### src/rtl/life_mem_pkg.sv
// Shared defaults and FSM encoding for the row-oriented BRAM master.
package life_mem_pkg;

   localparam int unsigned ADDR_W_DEF    = 10;
   localparam int unsigned DATA_W_DEF    = 128;
   localparam int unsigned RSP_DEPTH_DEF = 2;

   typedef enum logic [1:0] {
      ST_IDLE  = 2'd0,
      ST_CLEAR = 2'd1,
      ST_DRAIN = 2'd2
   } state_e;

endpackage

### src/rtl/rsp_fifo.sv
// Small synchronous FIFO with valid/ready on both sides; count exposed for credit.
module rsp_fifo #(
   parameter int unsigned WIDTH = 8,
   parameter int unsigned DEPTH = 2
) (
   input  logic                         clka,
   input  logic                         rst_n,
   input  logic                         in_valid_i,
   output logic                         in_ready_o,
   input  logic [WIDTH-1:0]             in_data_i,
   output logic                         out_valid_o,
   input  logic                         out_ready_i,
   output logic [WIDTH-1:0]             out_data_o,
   output logic [$clog2(DEPTH+1)-1:0]   count_o
);

   localparam int unsigned PTR_W = (DEPTH > 1) ? $clog2(DEPTH) : 1;
   localparam int unsigned CNT_W = $clog2(DEPTH + 1);
   localparam logic [PTR_W-1:0] LAST = PTR_W'(DEPTH - 1);
   localparam logic [CNT_W-1:0] FULL = CNT_W'(DEPTH);

   logic [WIDTH-1:0] mem_q [DEPTH];
   logic [PTR_W-1:0] wr_ptr_q, wr_ptr_d, rd_ptr_q, rd_ptr_d;
   logic [CNT_W-1:0] count_q, count_d;
   logic             push, pop;

   assign in_ready_o  = (count_q != FULL);
   assign out_valid_o = (count_q != '0);
   assign out_data_o  = mem_q[rd_ptr_q];
   assign count_o     = count_q;

   assign push = in_valid_i && in_ready_o;
   assign pop  = out_valid_o && out_ready_i;

   assign wr_ptr_d = push ? ((wr_ptr_q == LAST) ? '0 : wr_ptr_q + PTR_W'(1)) : wr_ptr_q;
   assign rd_ptr_d = pop  ? ((rd_ptr_q == LAST) ? '0 : rd_ptr_q + PTR_W'(1)) : rd_ptr_q;
   assign count_d  = count_q + CNT_W'(push) - CNT_W'(pop);

   always_ff @(posedge clka or negedge rst_n) begin
      if (!rst_n) begin
         wr_ptr_q <= '0;
         rd_ptr_q <= '0;
         count_q  <= '0;
      end else begin
         wr_ptr_q <= wr_ptr_d;
         rd_ptr_q <= rd_ptr_d;
         count_q  <= count_d;
      end
   end

   // NOTE: storage is deliberately not reset; entries are only observable while count_q covers them.
   always_ff @(posedge clka) begin
      if (push) mem_q[wr_ptr_q] <= in_data_i;
   end

endmodule

### src/rtl/mem_row_master.sv
// Single-port BRAM row master: serialises writes, credited reads and a full-memory clear.
module mem_row_master
   import life_mem_pkg::*;
#(
   parameter int unsigned ADDR_W    = ADDR_W_DEF,
   parameter int unsigned DATA_W    = DATA_W_DEF,
   parameter int unsigned RSP_DEPTH = RSP_DEPTH_DEF
) (
   input  logic              clka,
   input  logic              rst_n,
   input  logic              wr_valid,
   output logic              wr_ready,
   input  logic [ADDR_W-1:0] wr_addr,
   input  logic [DATA_W-1:0] wr_data,
   input  logic              rd_valid,
   output logic              rd_ready,
   input  logic [ADDR_W-1:0] rd_addr,
   output logic              rsp_valid,
   input  logic              rsp_ready,
   output logic [DATA_W-1:0] rsp_data,
   output logic [ADDR_W-1:0] rsp_addr,
   input  logic              clr_start,
   output logic              clr_busy,
   output logic              clr_done,
   output logic              mem_we,
   output logic [ADDR_W-1:0] mem_addr,
   output logic [DATA_W-1:0] mem_din,
   input  logic [DATA_W-1:0] mem_dout
);

   localparam int unsigned CNT_W = $clog2(RSP_DEPTH + 1);
   localparam logic [ADDR_W-1:0] LAST_ROW = '1;

   state_e              state_q, state_d;
   logic [ADDR_W-1:0]   clr_cnt_q, clr_cnt_d;
   logic [ADDR_W-1:0]   mem_addr_q, mem_addr_d;
   logic [ADDR_W-1:0]   rd_addr_q, rd_addr_d;
   logic                inflight_q, inflight_d;
   logic                credit_ok, rd_fire;
   logic                fifo_in_ready;
   logic [CNT_W-1:0]    fifo_cnt;
   logic [ADDR_W+DATA_W-1:0] fifo_out;

   // A read may only issue if its response is guaranteed a FIFO slot.
   assign credit_ok = fifo_in_ready && ((32'(fifo_cnt) + 32'(inflight_q)) < RSP_DEPTH);
   assign rd_fire   = rd_valid && rd_ready;
   assign inflight_d = rd_fire;
   assign rd_addr_d  = rd_fire ? rd_addr : rd_addr_q;

   // NOTE: every combinational output gets a default first so no path leaves a latch behind.
   always_comb begin
      state_d    = state_q;
      clr_cnt_d  = clr_cnt_q;
      clr_busy   = 1'b0;
      clr_done   = 1'b0;
      wr_ready   = 1'b0;
      rd_ready   = 1'b0;
      mem_we     = 1'b0;
      mem_addr   = mem_addr_q;
      mem_din    = '0;
      mem_addr_d = mem_addr_q;
      case (state_q)
         ST_IDLE: begin
            wr_ready = !clr_start;
            rd_ready = !clr_start && !wr_valid && credit_ok;
            if (clr_start) begin
               state_d   = ST_CLEAR;
               clr_cnt_d = '0;
            end else if (wr_valid) begin
               mem_we   = 1'b1;
               mem_addr = wr_addr;
               mem_din  = wr_data;
            end else if (rd_valid && credit_ok) begin
               mem_addr = rd_addr;
            end
            mem_addr_d = mem_addr;
         end
         ST_CLEAR: begin
            clr_busy   = 1'b1;
            mem_we     = 1'b1;
            mem_addr   = clr_cnt_q;
            clr_cnt_d  = clr_cnt_q + ADDR_W'(1);
            mem_addr_d = clr_cnt_d;
            if (clr_cnt_q == LAST_ROW) state_d = ST_DRAIN;
         end
         ST_DRAIN: begin
            clr_busy = 1'b1;
            if (!inflight_q) begin
               state_d  = ST_IDLE;
               clr_done = 1'b1;
            end
         end
         default: state_d = ST_IDLE;
      endcase
   end

   // NOTE: sequential state uses non-blocking assignment so all registers update from pre-edge values.
   always_ff @(posedge clka or negedge rst_n) begin
      if (!rst_n) begin
         state_q    <= ST_IDLE;
         clr_cnt_q  <= '0;
         mem_addr_q <= '0;
         rd_addr_q  <= '0;
         inflight_q <= 1'b0;
      end else begin
         state_q    <= state_d;
         clr_cnt_q  <= clr_cnt_d;
         mem_addr_q <= mem_addr_d;
         rd_addr_q  <= rd_addr_d;
         inflight_q <= inflight_d;
      end
   end

   rsp_fifo #(
      .WIDTH (ADDR_W + DATA_W),
      .DEPTH (RSP_DEPTH)
   ) u_rsp_fifo (
      .clka        (clka),
      .rst_n       (rst_n),
      .in_valid_i  (inflight_q),
      .in_ready_o  (fifo_in_ready),
      .in_data_i   ({rd_addr_q, mem_dout}),
      .out_valid_o (rsp_valid),
      .out_ready_i (rsp_ready),
      .out_data_o  (fifo_out),
      .count_o     (fifo_cnt)
   );

   assign rsp_addr = fifo_out[DATA_W +: ADDR_W];
   assign rsp_data = fifo_out[DATA_W-1:0];

endmodule

### config.mk
export PLATFORM = ihp-sg13g2
export DESIGN_NAME = mem_row_master
export DESIGN_NICKNAME = d
export VERILOG_FILES = /design/src/rtl/life_mem_pkg.sv /design/src/rtl/rsp_fifo.sv /design/src/rtl/mem_row_master.sv
export SDC_FILE = /design/constraint.sdc
export NUM_CORES = 1
export LEC_CHECK = 0
export ABC_AREA = 1
export BUFFER_PORTS_ARGS = -buffer_cell sg13g2_buf_2
export CAP_MARGIN = 30
export CORE_MARGIN = 20
export CORE_UTILIZATION = 55
export CTS_CLUSTER_SIZE = 6
export DETAILED_ROUTE_END_ITERATION = 7
export PLACE_DENSITY = 0.87
export REMOVE_ABC_BUFFERS = 1
export SETUP_SLACK_MARGIN = 0.15
export SLEW_MARGIN = 20
export SYNTH_ARGS = -nofsm -noshare
export SYNTH_HDL_FRONTEND = slang
export SYNTH_SLANG_ARGS = --single-unit
### constraint.sdc
create_clock -name clka -period 4.1 [get_ports clka]
set_clock_uncertainty 0.1 [all_clocks]
set_input_delay 1.23 -clock clka [delete_from_list [all_inputs] [get_ports clka]]
set_output_delay 1.23 -clock clka [all_outputs]
set_load 0.1 [all_outputs]
==> metrics.log, run 1 <==
INFO  metric run_status = complete, no violations
INFO  metric starting_density = 56.5%
INFO  metric critical_path.n_buffers_inverters = 5
INFO  metric critPathTopFamily = buffers and inverters
INFO  metric fin_nets = 2822
INFO  metric h-tree-depth = 3
INFO  metric synth.yosys.seq_area_share = 57.1%
INFO  metric globalRouteOverflowTotal = 0
INFO  metric die_area = 0.0681 sq mm
INFO  metric route.detailed.drc = 0
INFO  metric worst_ep_arrival_time = 2.43 ns
INFO  metric gp_routability_congestion = 0.834
INFO  metric num_tap_cells = 0
INFO  metric worst_case_headroom_to_the_max_slew_limit = 89.4%
INFO  metric cts_post_setup_buffers_inserted = 0
INFO  metric detailroute.via_count = 14635
INFO  metric die_width = 261 microns
INFO  metric tritoncts = done
INFO  metric final_core_util = 77.8%
INFO  metric global_route.usage.total = 14.5%
INFO  metric worst_path_cell_trace = buf_2 > inv_1 > nor2_1 > nand2_1 > buf_1 > buf_1 > nor2b_1 > buf_2
INFO  metric crit_path_max_fanout = 7
INFO  metric pin_count = 564
INFO  metric synth.area.top_cells = sg13g2_dfrbpq_1, sg13g2_o21ai_1, sg13g2_nand2_1, sg13g2_mux2_1, sg13g2_nor2b_1
INFO  metric synth_commonest_cells = sg13g2_nand2_1, sg13g2_dfrbpq_1, sg13g2_o21ai_1
INFO  metric max_fanout_violation_count = 0
INFO  metric crit_path_top_delay_cell = sg13g2_buf_2
INFO  metric placementRows = 57
INFO  metric syn_area_per_cell = 16.9 sq um
INFO  metric per_cell_via_count_in_the_routed_design = 5.76
INFO  metric synth.most_common_cell = sg13g2_nand2_1
INFO  metric num_antenna_cells = 0
INFO  metric fraction_of_layout_instances_using_a_drive_strength_above_1 = 25.3%
INFO  metric wl_metal4 = 7040 microns
INFO  metric setup_ws_post_layout = 0.339 ns
INFO  metric drtAntennaViolNets = 0
INFO  metric io_buffer_count = 563
INFO  metric grt_first_pass_wirelength = 113000 microns
INFO  metric crit_required = 2.77 ns
INFO  metric timing.final.crit_share = 91.7%
INFO  metric post_cts.resized_instances = 0
INFO  metric timing_hold_violations_final = 0
INFO  metric wire_length_per_cell = 31.0 microns
INFO  metric fmax = 266 MHz
INFO  metric drt_iter0_markers = 936
INFO  metric detail_route.wirelength = 78900 microns
INFO  metric die_h = 261 microns
INFO  metric sort_of_element_at_the_start_of_the_critical_path = input port
INFO  metric netlist-cell-type-count = 26
INFO  metric synthDominantCellAreaShare = 57.1%
INFO  metric worstSetupEndpointType = output port
INFO  metric slew_worst_pin = 0.266 ns
INFO  metric deepest_clock_path_buffer_count = 3
INFO  metric power.density_cell_area = 424 mW/mm^2
INFO  metric cts_hold_repair.buffers = 0
INFO  metric grt_pass1_vias = 14300
INFO  metric max_stage_delay = 0.27 ns
INFO  metric clk-insertion-delay-late = 0.32 ns
INFO  metric layout_min_cycle_time = 3.76 ns
INFO  metric detailed_place_hpwl = 63300 microns
INFO  metric drt_first_pass_iters = 6
INFO  metric rsz0062_at_grt = false
INFO  metric metal3_length = 32000 microns
INFO  metric cts-buffers-inserted = 62
INFO  metric wl_metal2 = 39800 microns
INFO  metric critical_path_class = input port to output port
INFO  metric netlist.top_cell.by_area = sg13g2_dfrbpq_1
INFO  metric drv_slew = 0
INFO  metric leakagePower = 996 nW
INFO  metric area_growth_syn_to_layout = 37.7%
INFO  metric setup_viol = 0
INFO  metric antenna_found_initial = 0
INFO  metric fin_hold_ws = 0.188 ns
INFO  metric post-place-ws = 0.368 ns
INFO  metric cap_violations = 0
INFO  metric area_of_the_core = 0.0476 sq mm
INFO  metric synth_ff_type = sg13g2_dfrbpq_1
INFO  metric synthCells = 1588
INFO  metric clockRootBuffer = sg13g2_buf_8
INFO  metric irDropWorstVdd = 14300 uV
INFO  metric total_power = 0.0157 W
INFO  metric synth.ff_latch_count = 313
INFO  metric cts_num_sinks = 313
INFO  metric grt_start_max_net_pins = 9
INFO  metric yosys_warnings = 1
INFO  metric syn_area = 0.0269 sq mm
INFO  metric worst_hold_path_type = flop to flop
INFO  metric reg_clk_slew_reported_paths = 0.02 ns
-- registers in the layout (all words and copies together) (netlist names) --
name	flops
u_rsp_fifo.count_o	2
clr_cnt_q	10
inflight_q	1
state_q	2
mem_addr_q	10
rd_addr_q	10
u_rsp_fifo.rd_ptr_q	1
u_rsp_fifo.wr_ptr_q	1
u_rsp_fifo.mem_q	276
-- cells in the final DEF, fill, tap and decap left out, types with 2 or more instances in the layout --
| cell type | synthesis | final |
|---|---|---|
| sg13g2_a21oi_1 | 8 | 8 |
| sg13g2_inv_1 | 161 | 162 |
| sg13g2_nand2b_1 | 9 | 9 |
| sg13g2_buf_8 | 2 | 9 |
| sg13g2_a22oi_1 | 4 | 4 |
| sg13g2_nand2_1 | 362 | 362 |
| sg13g2_xnor2_1 | 2 | 2 |
| sg13g2_dfrbpq_1 | 313 | 313 |
| sg13g2_buf_2 | 34 | 568 |
| sg13g2_tiehi | 1 | 276 |
| sg13g2_nor2b_1 | 130 | 130 |
| sg13g2_nor3_2 | 2 | 2 |
| sg13g2_buf_16 | 0 | 56 |
| sg13g2_mux2_1 | 138 | 138 |
| sg13g2_nor2_1 | 12 | 12 |
| sg13g2_o21ai_1 | 301 | 301 |
| sg13g2_buf_1 | 65 | 149 |
| sg13g2_nand3_1 | 28 | 28 |
| sg13g2_nand2_2 | 6 | 6 |
-- where the power goes --
part	internal, W	total [W]	switching [W]
clock	0.00213	0.00310	0.000969
sequential	0.00580	0.00626	0.000459
combinational	0.00161	0.00633	0.00472
total	0.00954	0.0157	0.00614
-- per-layer routing --
metal   global-route usage, %  up-vias  part of all wire [%]
Metal4                   2.77       18                   8.9
Metal3                   20.7      684                    41
Metal5                      0        -                 0.070
Metal1                      -     6996                     -
Metal2                   36.7     6937                    50
-- kinds of logic after synthesis --
logic type	after synthesis	synth area share [%]
buffers and inverters	266	6.53
AND/OR/NAND/NOR	553	16.3
AO/OA/AOI/OAI	314	10.6
multiplexers	138	9.32
flip-flops	313	57.1
XOR/XNOR	3	0.162
other	1	0.0270
-- area by class of cell --
cell class / count / area (sq um)
tie cells: 276 / 2000
clock inverters: 2 / 16.3
clock buffers: 65 / 2750
inverters: 162 / 884
fillers: 1827 / 10600
flip-flops and latches: 313 / 15300
multi-input cells: 1008 / 9780
repair buffers: 717 / 6230
-- final timing paths --
kind,end,cells past startpoint,from,slack [ns]
worst max-delay path,mem_din[118],8,wr_valid,0.34
worst min-delay path,u_rsp_fifo.mem_q[1][27]$_DFFE_PP_,2,u_rsp_fifo.mem_q[1][27]$_DFFE_PP_,0.19
worst max register to register,u_rsp_fifo.mem_q[0][85]$_DFFE_PP_,11,u_rsp_fifo.count_o[0]$_DFF_PN0_,1.99
worst min register to register,u_rsp_fifo.mem_q[1][27]$_DFFE_PP_,2,u_rsp_fifo.mem_q[1][27]$_DFFE_PP_,0.19
max in group asynchronous,mem_addr_q[5]$_DFFE_PN0P_,3,rst_n,2.34
min in group asynchronous,state_q[0]$_DFFE_PN0P_,1,rst_n,1.02
-- stage by stage --
| step | area [sq um] | cells | TNS [ns] |
|---|---|---|---|
| 6_report | 37000 | 2543 | 0 |
| 5_1_grt | 37000 | 2543 | 0 |
| 4_1_cts | 37000 | 2543 | 0 |
| 3_5_place_dp | 34200 | 2476 | 0 |
| 3_3_place_gp | 34200 | 2476 | 0 |
| 2_1_floorplan | 28000 | 1759 | -537.96 |
-- worst min-delay path, cell delays in order (launching register included) --
cell	delay, ns
sg13g2_dfrbpq_1	0.17
sg13g2_nand2_1	0.04
sg13g2_o21ai_1	0.04
Note: power is estimated with default switching activity, not from simulation.
==> inputs of run 2 (changes only) <==
--- a/config.mk
+++ b/config.mk
@@ -8,12 +8,13 @@
 export ABC_AREA = 1
 export BUFFER_PORTS_ARGS = -buffer_cell sg13g2_buf_2
 export CAP_MARGIN = 30
+export CELL_PAD_IN_SITES_DETAIL_PLACEMENT = 1
+export CELL_PAD_IN_SITES_GLOBAL_PLACEMENT = 2
 export CORE_MARGIN = 20
-export CORE_UTILIZATION = 55
+export CORE_UTILIZATION = 35
 export CTS_CLUSTER_SIZE = 6
 export DETAILED_ROUTE_END_ITERATION = 7
-export PLACE_DENSITY = 0.87
-export REMOVE_ABC_BUFFERS = 1
+export PLACE_DENSITY = 0.88
 export SETUP_SLACK_MARGIN = 0.15
 export SLEW_MARGIN = 20
 export SYNTH_ARGS = -nofsm -noshare
==> metrics.log, run 2 (synthesis results as in run 1) <==
INFO  metric drt_first_pass_iters = 4
INFO  metric gp_routability_congestion = 0.699
INFO  metric num_tap_cells = 0
INFO  metric cts_post_setup_buffers_inserted = 0
INFO  metric detailed_place_hpwl = 65800 microns
INFO  metric crit-reg2reg-capture = u_rsp_fifo.mem_q[0][105]$_DFFE_PP_
INFO  metric worst_case_headroom_to_the_max_slew_limit = 76.5%
INFO  metric mostFrequentLayoutCells = sg13g2_buf_2, sg13g2_nand2_1, sg13g2_dfrbpq_1, sg13g2_o21ai_1, sg13g2_tiehi
INFO  metric largest_register_ffs = 276
INFO  metric die_width = 317 microns
INFO  metric h-tree-depth = 3
INFO  metric crit_required = 2.77 ns
INFO  metric globalRouteOverflowTotal = 0
INFO  metric global_route.usage.total = 9.94%
INFO  metric deepest_clock_path_buffer_count = 3
INFO  metric grt_pass1_vias = 14757
INFO  metric timing.final.crit_share = 91.5%
INFO  metric grt_start_max_net_pins = 9
INFO  metric worst_ep_arrival_time = 2.42 ns
INFO  metric hold-path-cell-count = 2
INFO  metric drt_iter0_markers = 486
INFO  metric per_cell_via_count_in_the_routed_design = 5.21
INFO  metric worst_hold_path_type = flop to flop
INFO  metric num_antenna_cells = 0
INFO  metric r2r_setup_slack = 2.04 ns
INFO  metric worst-r2r-cell-count = 10
INFO  metric starting_density = 35.7%
INFO  metric die_h = 317 microns
INFO  metric post-place-ws = 0.254 ns
INFO  metric rsz0062_at_grt = false
INFO  metric cts_num_sinks = 313
INFO  metric placementRows = 72
INFO  metric detail_route.wirelength = 78700 microns
INFO  metric grt_first_pass_wirelength = 114000 microns
INFO  metric cts-buffers-inserted = 62
INFO  metric fraction_of_layout_instances_using_a_drive_strength_above_1 = 25.4%
INFO  metric slew_worst_pin = 0.589 ns
INFO  metric detailroute.via_count = 13279
INFO  metric setup_viol = 0
INFO  metric reg_with_most_ffs = u_rsp_fifo.mem_q
INFO  metric min-delay-start = u_rsp_fifo.mem_q[0][33]$_DFFE_PP_
INFO  metric area_growth_syn_to_layout = 44.9%
INFO  metric fmax = 267 MHz
INFO  metric drtAntennaViolNets = 0
INFO  metric route.detailed.drc = 0
INFO  metric area_of_the_core = 0.0752 sq mm
INFO  metric placedCellCount = 2481
INFO  metric worst_path_cell_trace = buf_2 > inv_1 > nor2_1 > nand2_2 > buf_16 > buf_4 > buf_1 > nor2b_1 > buf_2
INFO  metric hold_path_end = u_rsp_fifo.mem_q[0][33]$_DFFE_PP_
INFO  metric io_buffer_count = 563
INFO  metric total_power = 0.0157 W
INFO  metric critical_path_class = input port to output port
INFO  metric antenna_found_initial = 0
INFO  metric power.density_cell_area = 403 mW/mm^2
INFO  metric setup_ws_post_layout = 0.349 ns
INFO  metric nFillCells = 5071
INFO  metric post_dp_cell_area = 0.0362 sq mm
INFO  metric fin_nets = 2827
INFO  metric critical_path.n_buffers_inverters = 6
INFO  metric clk-insertion-delay-late = 0.34 ns
INFO  metric post_layout_nonfiller_instances = 2548
INFO  metric wire_length_per_cell = 30.9 microns
INFO  metric timing_hold_violations_final = 0
INFO  metric fin_tns_setup = 0 ns
INFO  metric max_stage_delay = 0.24 ns
INFO  metric irDropWorstVdd = 8550 uV
INFO  metric reg_clk_slew_reported_paths = 0.02 ns
INFO  metric layout_commonest_cell = sg13g2_buf_2
INFO  metric pin_count = 564
INFO  metric r2r_start = u_rsp_fifo.count_o[1]$_DFF_PN0_
INFO  metric run_status = complete, no violations
INFO  metric post_cts.resized_instances = 0
INFO  metric max_fanout_violation_count = 0
INFO  metric clockRootBuffer = sg13g2_buf_8
INFO  metric critPathTopFamily = buffers and inverters
INFO  metric critPathMostFrequentCell = sg13g2_buf_2
INFO  metric tritoncts = done
INFO  metric drv_slew = 0
INFO  metric die_area = 0.101 sq mm
INFO  metric worstSetupEndpointType = output port
INFO  metric cap_violations = 0
INFO  metric leakagePower = 2350 nW
INFO  metric cts_hold_repair.buffers = 0
INFO  metric crit_path_max_fanout = 8
INFO  metric layout_min_cycle_time = 3.75 ns
INFO  metric finish.instance_area = 0.0389 sq mm
INFO  metric crit_path_top_delay_cell = sg13g2_buf_2
INFO  metric sort_of_element_at_the_start_of_the_critical_path = input port
run 2: cell type report:
type | count | area, sq um | share of cell area [%]
inverter | 162 | 884 | 2.27
timing repair buffer | 722 | 8170 | 21.0
tie | 276 | 2000 | 5.14
sequential | 313 | 15300 | 39.4
clock buffer | 65 | 2750 | 7.07
clock inverter | 2 | 16.3 | 0.0419
multi-input combinational | 1008 | 9780 | 25.1
run 2: metrics by stage:
step           util, %  hold WS (ns)
3_3_place_gp      48.1         0.177
3_5_place_dp      48.1         0.181
5_1_grt           51.8         0.199
2_1_floorplan        -         0.168
6_report          51.8         0.186
4_1_cts           51.8         0.189
run 2: how the worst max path moves through the flow:
| stage | from | endpoint | slack, ns | cells after the start |
|---|---|---|---|---|
| 2_1_floorplan | wr_valid | mem_din[100] | 0.31 | 7 |
| 3_3_place_gp | wr_valid | mem_din[76] | 0.30 | 9 |
| 3_5_place_dp | wr_valid | mem_din[74] | 0.25 | 9 |
| 4_1_cts | wr_valid | mem_din[74] | 0.23 | 9 |
| 5_1_grt | wr_valid | mem_addr[1] | 0.21 | 12 |
| 6_report | wr_valid | mem_din[74] | 0.35 | 9 |
run 2: power breakdown:
part,switching [W],internal [W]
Sequential,0.000428,0.00580
Combinational,0.00468,0.00165
Clock,0.00100,0.00213
run 2: worst register-to-register path, stage delays in order, from the launching register on:
cell             delay [ns]
sg13g2_dfrbpq_1        0.22
sg13g2_nand2_1         0.11
sg13g2_nand2_1         0.09
sg13g2_or2_1           0.19
sg13g2_buf_1           0.24
sg13g2_buf_1           0.23
sg13g2_buf_1           0.18
sg13g2_buf_1           0.21
sg13g2_buf_1           0.21
sg13g2_nand2_1         0.08
sg13g2_o21ai_1         0.06
run 2: layer usage:
layer	track usage [%]	up-vias	wire (microns)
Metal5	0	-	0
Metal4	0	0	828
Metal3	17.0	100	37300
Metal2	23.3	6176	40500
Metal1	-	7003	-
==> inputs of run 3 (changes only) <==
--- a/config.mk
+++ b/config.mk
@@ -6,15 +6,15 @@
 export NUM_CORES = 1
 export LEC_CHECK = 0
 export ABC_AREA = 1
-export BUFFER_PORTS_ARGS = -buffer_cell sg13g2_buf_2
 export CAP_MARGIN = 30
 export CELL_PAD_IN_SITES_DETAIL_PLACEMENT = 1
 export CELL_PAD_IN_SITES_GLOBAL_PLACEMENT = 2
 export CORE_MARGIN = 20
-export CORE_UTILIZATION = 35
+export CORE_UTILIZATION = 42
 export CTS_CLUSTER_SIZE = 6
 export DETAILED_ROUTE_END_ITERATION = 7
-export PLACE_DENSITY = 0.88
+export DONT_BUFFER_PORTS = 1
+export PLACE_DENSITY = 0.87
 export SETUP_SLACK_MARGIN = 0.15
 export SLEW_MARGIN = 20
 export SYNTH_ARGS = -nofsm -noshare
==> metrics.log, run 3 (synthesis results as in run 1) <==
INFO  metric cts_num_sinks = 313
INFO  metric largest_register_ffs = 276
INFO  metric die_h = 293 microns
INFO  metric cap_violations = 0
INFO  metric total_power = 0.0149 W
INFO  metric globalRouteOverflowTotal = 0
INFO  metric irDropWorstVdd = 20800 uV
INFO  metric reg_clk_slew_reported_paths = 0.02 ns
INFO  metric worst_case_headroom_to_the_max_slew_limit = 64.5%
INFO  metric num_antenna_cells = 0
INFO  metric global_route.usage.total = 10.6%
INFO  metric drt_iter0_markers = 541
INFO  metric leakagePower = 1860 nW
INFO  metric antenna_found_initial = 0
INFO  metric detailed_place_hpwl = 59500 microns
INFO  metric worstSetupEndpointType = output port
INFO  metric per_cell_via_count_in_the_routed_design = 5.61
INFO  metric max_fanout_violation_count = 0
INFO  metric drv_slew = 0
INFO  metric fin_nets = 2394
INFO  metric grt_start_max_net_pins = 38
INFO  metric mostFrequentLayoutCells = sg13g2_nand2_1, sg13g2_dfrbpq_1, sg13g2_o21ai_1, sg13g2_tiehi, sg13g2_inv_1
INFO  metric layout_commonest_cell = sg13g2_nand2_1
INFO  metric crit_required = 2.77 ns
INFO  metric metal3_length = 30800 microns
INFO  metric worst_ep_arrival_time = 2.45 ns
INFO  metric h-tree-depth = 3
INFO  metric starting_density = 42.7%
INFO  metric cts_post_setup_buffers_inserted = 0
INFO  metric slew_worst_pin = 0.891 ns
INFO  metric cts-buffers-inserted = 62
INFO  metric fraction_of_layout_instances_using_a_drive_strength_above_1 = 10.4%
INFO  metric power.density_cell_area = 436 mW/mm^2
INFO  metric wl_metal2 = 38800 microns
INFO  metric cts_hold_repair.buffers = 0
INFO  metric critical_path_class = input port to output port
INFO  metric grt_first_pass_wirelength = 102000 microns
INFO  metric deepest_clock_path_buffer_count = 3
INFO  metric post_cts.resized_instances = 0
INFO  metric worst_hold_path_type = flop to flop
INFO  metric detail_route.wirelength = 70900 microns
INFO  metric layout_min_cycle_time = 3.78 ns
INFO  metric clk-insertion-delay-late = 0.34 ns
INFO  metric setup_viol = 0
INFO  metric num_tap_cells = 0
INFO  metric crit_path_max_fanout = 8
INFO  metric route.detailed.drc = 0
INFO  metric area_growth_syn_to_layout = 27.3%
INFO  metric wire_length_per_cell = 33.5 microns
INFO  metric rsz0062_at_grt = false
INFO  metric gp_routability_congestion = 0.735
INFO  metric placementRows = 66
INFO  metric sort_of_element_at_the_start_of_the_critical_path = input port
INFO  metric io_buffer_count = 0
INFO  metric grt_pass1_vias = 12806
INFO  metric tritoncts = done
INFO  metric die_width = 293 microns
INFO  metric clockRootBuffer = sg13g2_buf_8
INFO  metric die_area = 0.0858 sq mm
INFO  metric pin_count = 564
INFO  metric fin_tns_setup = 0 ns
INFO  metric timing_hold_violations_final = 0
INFO  metric wl_metal4 = 1280 microns
INFO  metric area_of_the_core = 0.0630 sq mm
INFO  metric fmax = 265 MHz
INFO  metric drtAntennaViolNets = 0
INFO  metric detailroute.via_count = 11863
INFO  metric drt_first_pass_iters = 5
INFO  metric reg_with_most_ffs = u_rsp_fifo.mem_q
INFO  metric timing.final.crit_share = 92.1%
INFO  metric run_status = complete, no violations
-- run 3: through the flow --
step | worst slack (ns) | instances | hold WS, ns | area (sq um) | utilization (%)
after floorplan | 0.314 | 1863 | 0.168 | 28900 | -
after global placement | 0.351 | 2048 | 0.177 | 31400 | 49.9
after detailed placement | 0.240 | 2048 | 0.181 | 31400 | 49.9
after CTS | 0.237 | 2115 | 0.189 | 34200 | 54.3
after global routing | 0.202 | 2115 | 0.198 | 34200 | 54.3
final | 0.322 | 2115 | 0.185 | 34200 | 54.3
-- run 3: final timing paths --
path	start	to	slack, ns	cells after the start
max in group asynchronous	rst_n	rd_addr_q[6]$_DFFE_PN0P_	2.96	0
max	wr_valid	mem_din[97]	0.32	8
min reg2reg	u_rsp_fifo.mem_q[0][104]$_DFFE_PP_	u_rsp_fifo.mem_q[0][104]$_DFFE_PP_	0.18	2
max reg2reg	u_rsp_fifo.count_o[0]$_DFF_PN0_	u_rsp_fifo.mem_q[0][56]$_DFFE_PP_	2.12	11
min	u_rsp_fifo.mem_q[0][104]$_DFFE_PP_	u_rsp_fifo.mem_q[0][104]$_DFFE_PP_	0.18	2
min in group asynchronous	rst_n	mem_addr_q[5]$_DFFE_PN0P_	0.90	0
-- run 3: layer usage --
layer   part of all wire (%)  GRT usage [%]  up-vias
Metal5                 0.089              0        -
Metal4                   1.8          0.181        7
Metal3                    43           16.4      144
Metal2                    55           26.7     5579
Metal1                     -              -     6133
-- run 3: worst max-delay path: stages --
cell and delay (ns):
sg13g2_inv_1 0.04, sg13g2_nor2_1 0.18, sg13g2_nand2_2 0.18, sg13g2_buf_1 0.17, sg13g2_buf_1 0.16, sg13g2_buf_1 0.17, sg13g2_nor2b_1 0.16, sg13g2_buf_8 0.15
-- run 3: power breakdown --
part	total (W)	internal (W)	switching (W)
Sequential	0.00622	0.00580	0.000424
Combinational	0.00559	0.00111	0.00447
Clock	0.00311	0.00213	0.000974
-- run 3: layout make-up --
type | instances | area [sq um]
clock buffer | 65 | 2750
clock inverter | 2 | 16.3
fill | 4111 | 28800
inverter | 162 | 884
multi-input combinational | 1008 | 9780
sequential | 313 | 15300
tie | 276 | 2000
timing repair buffer | 289 | 3430
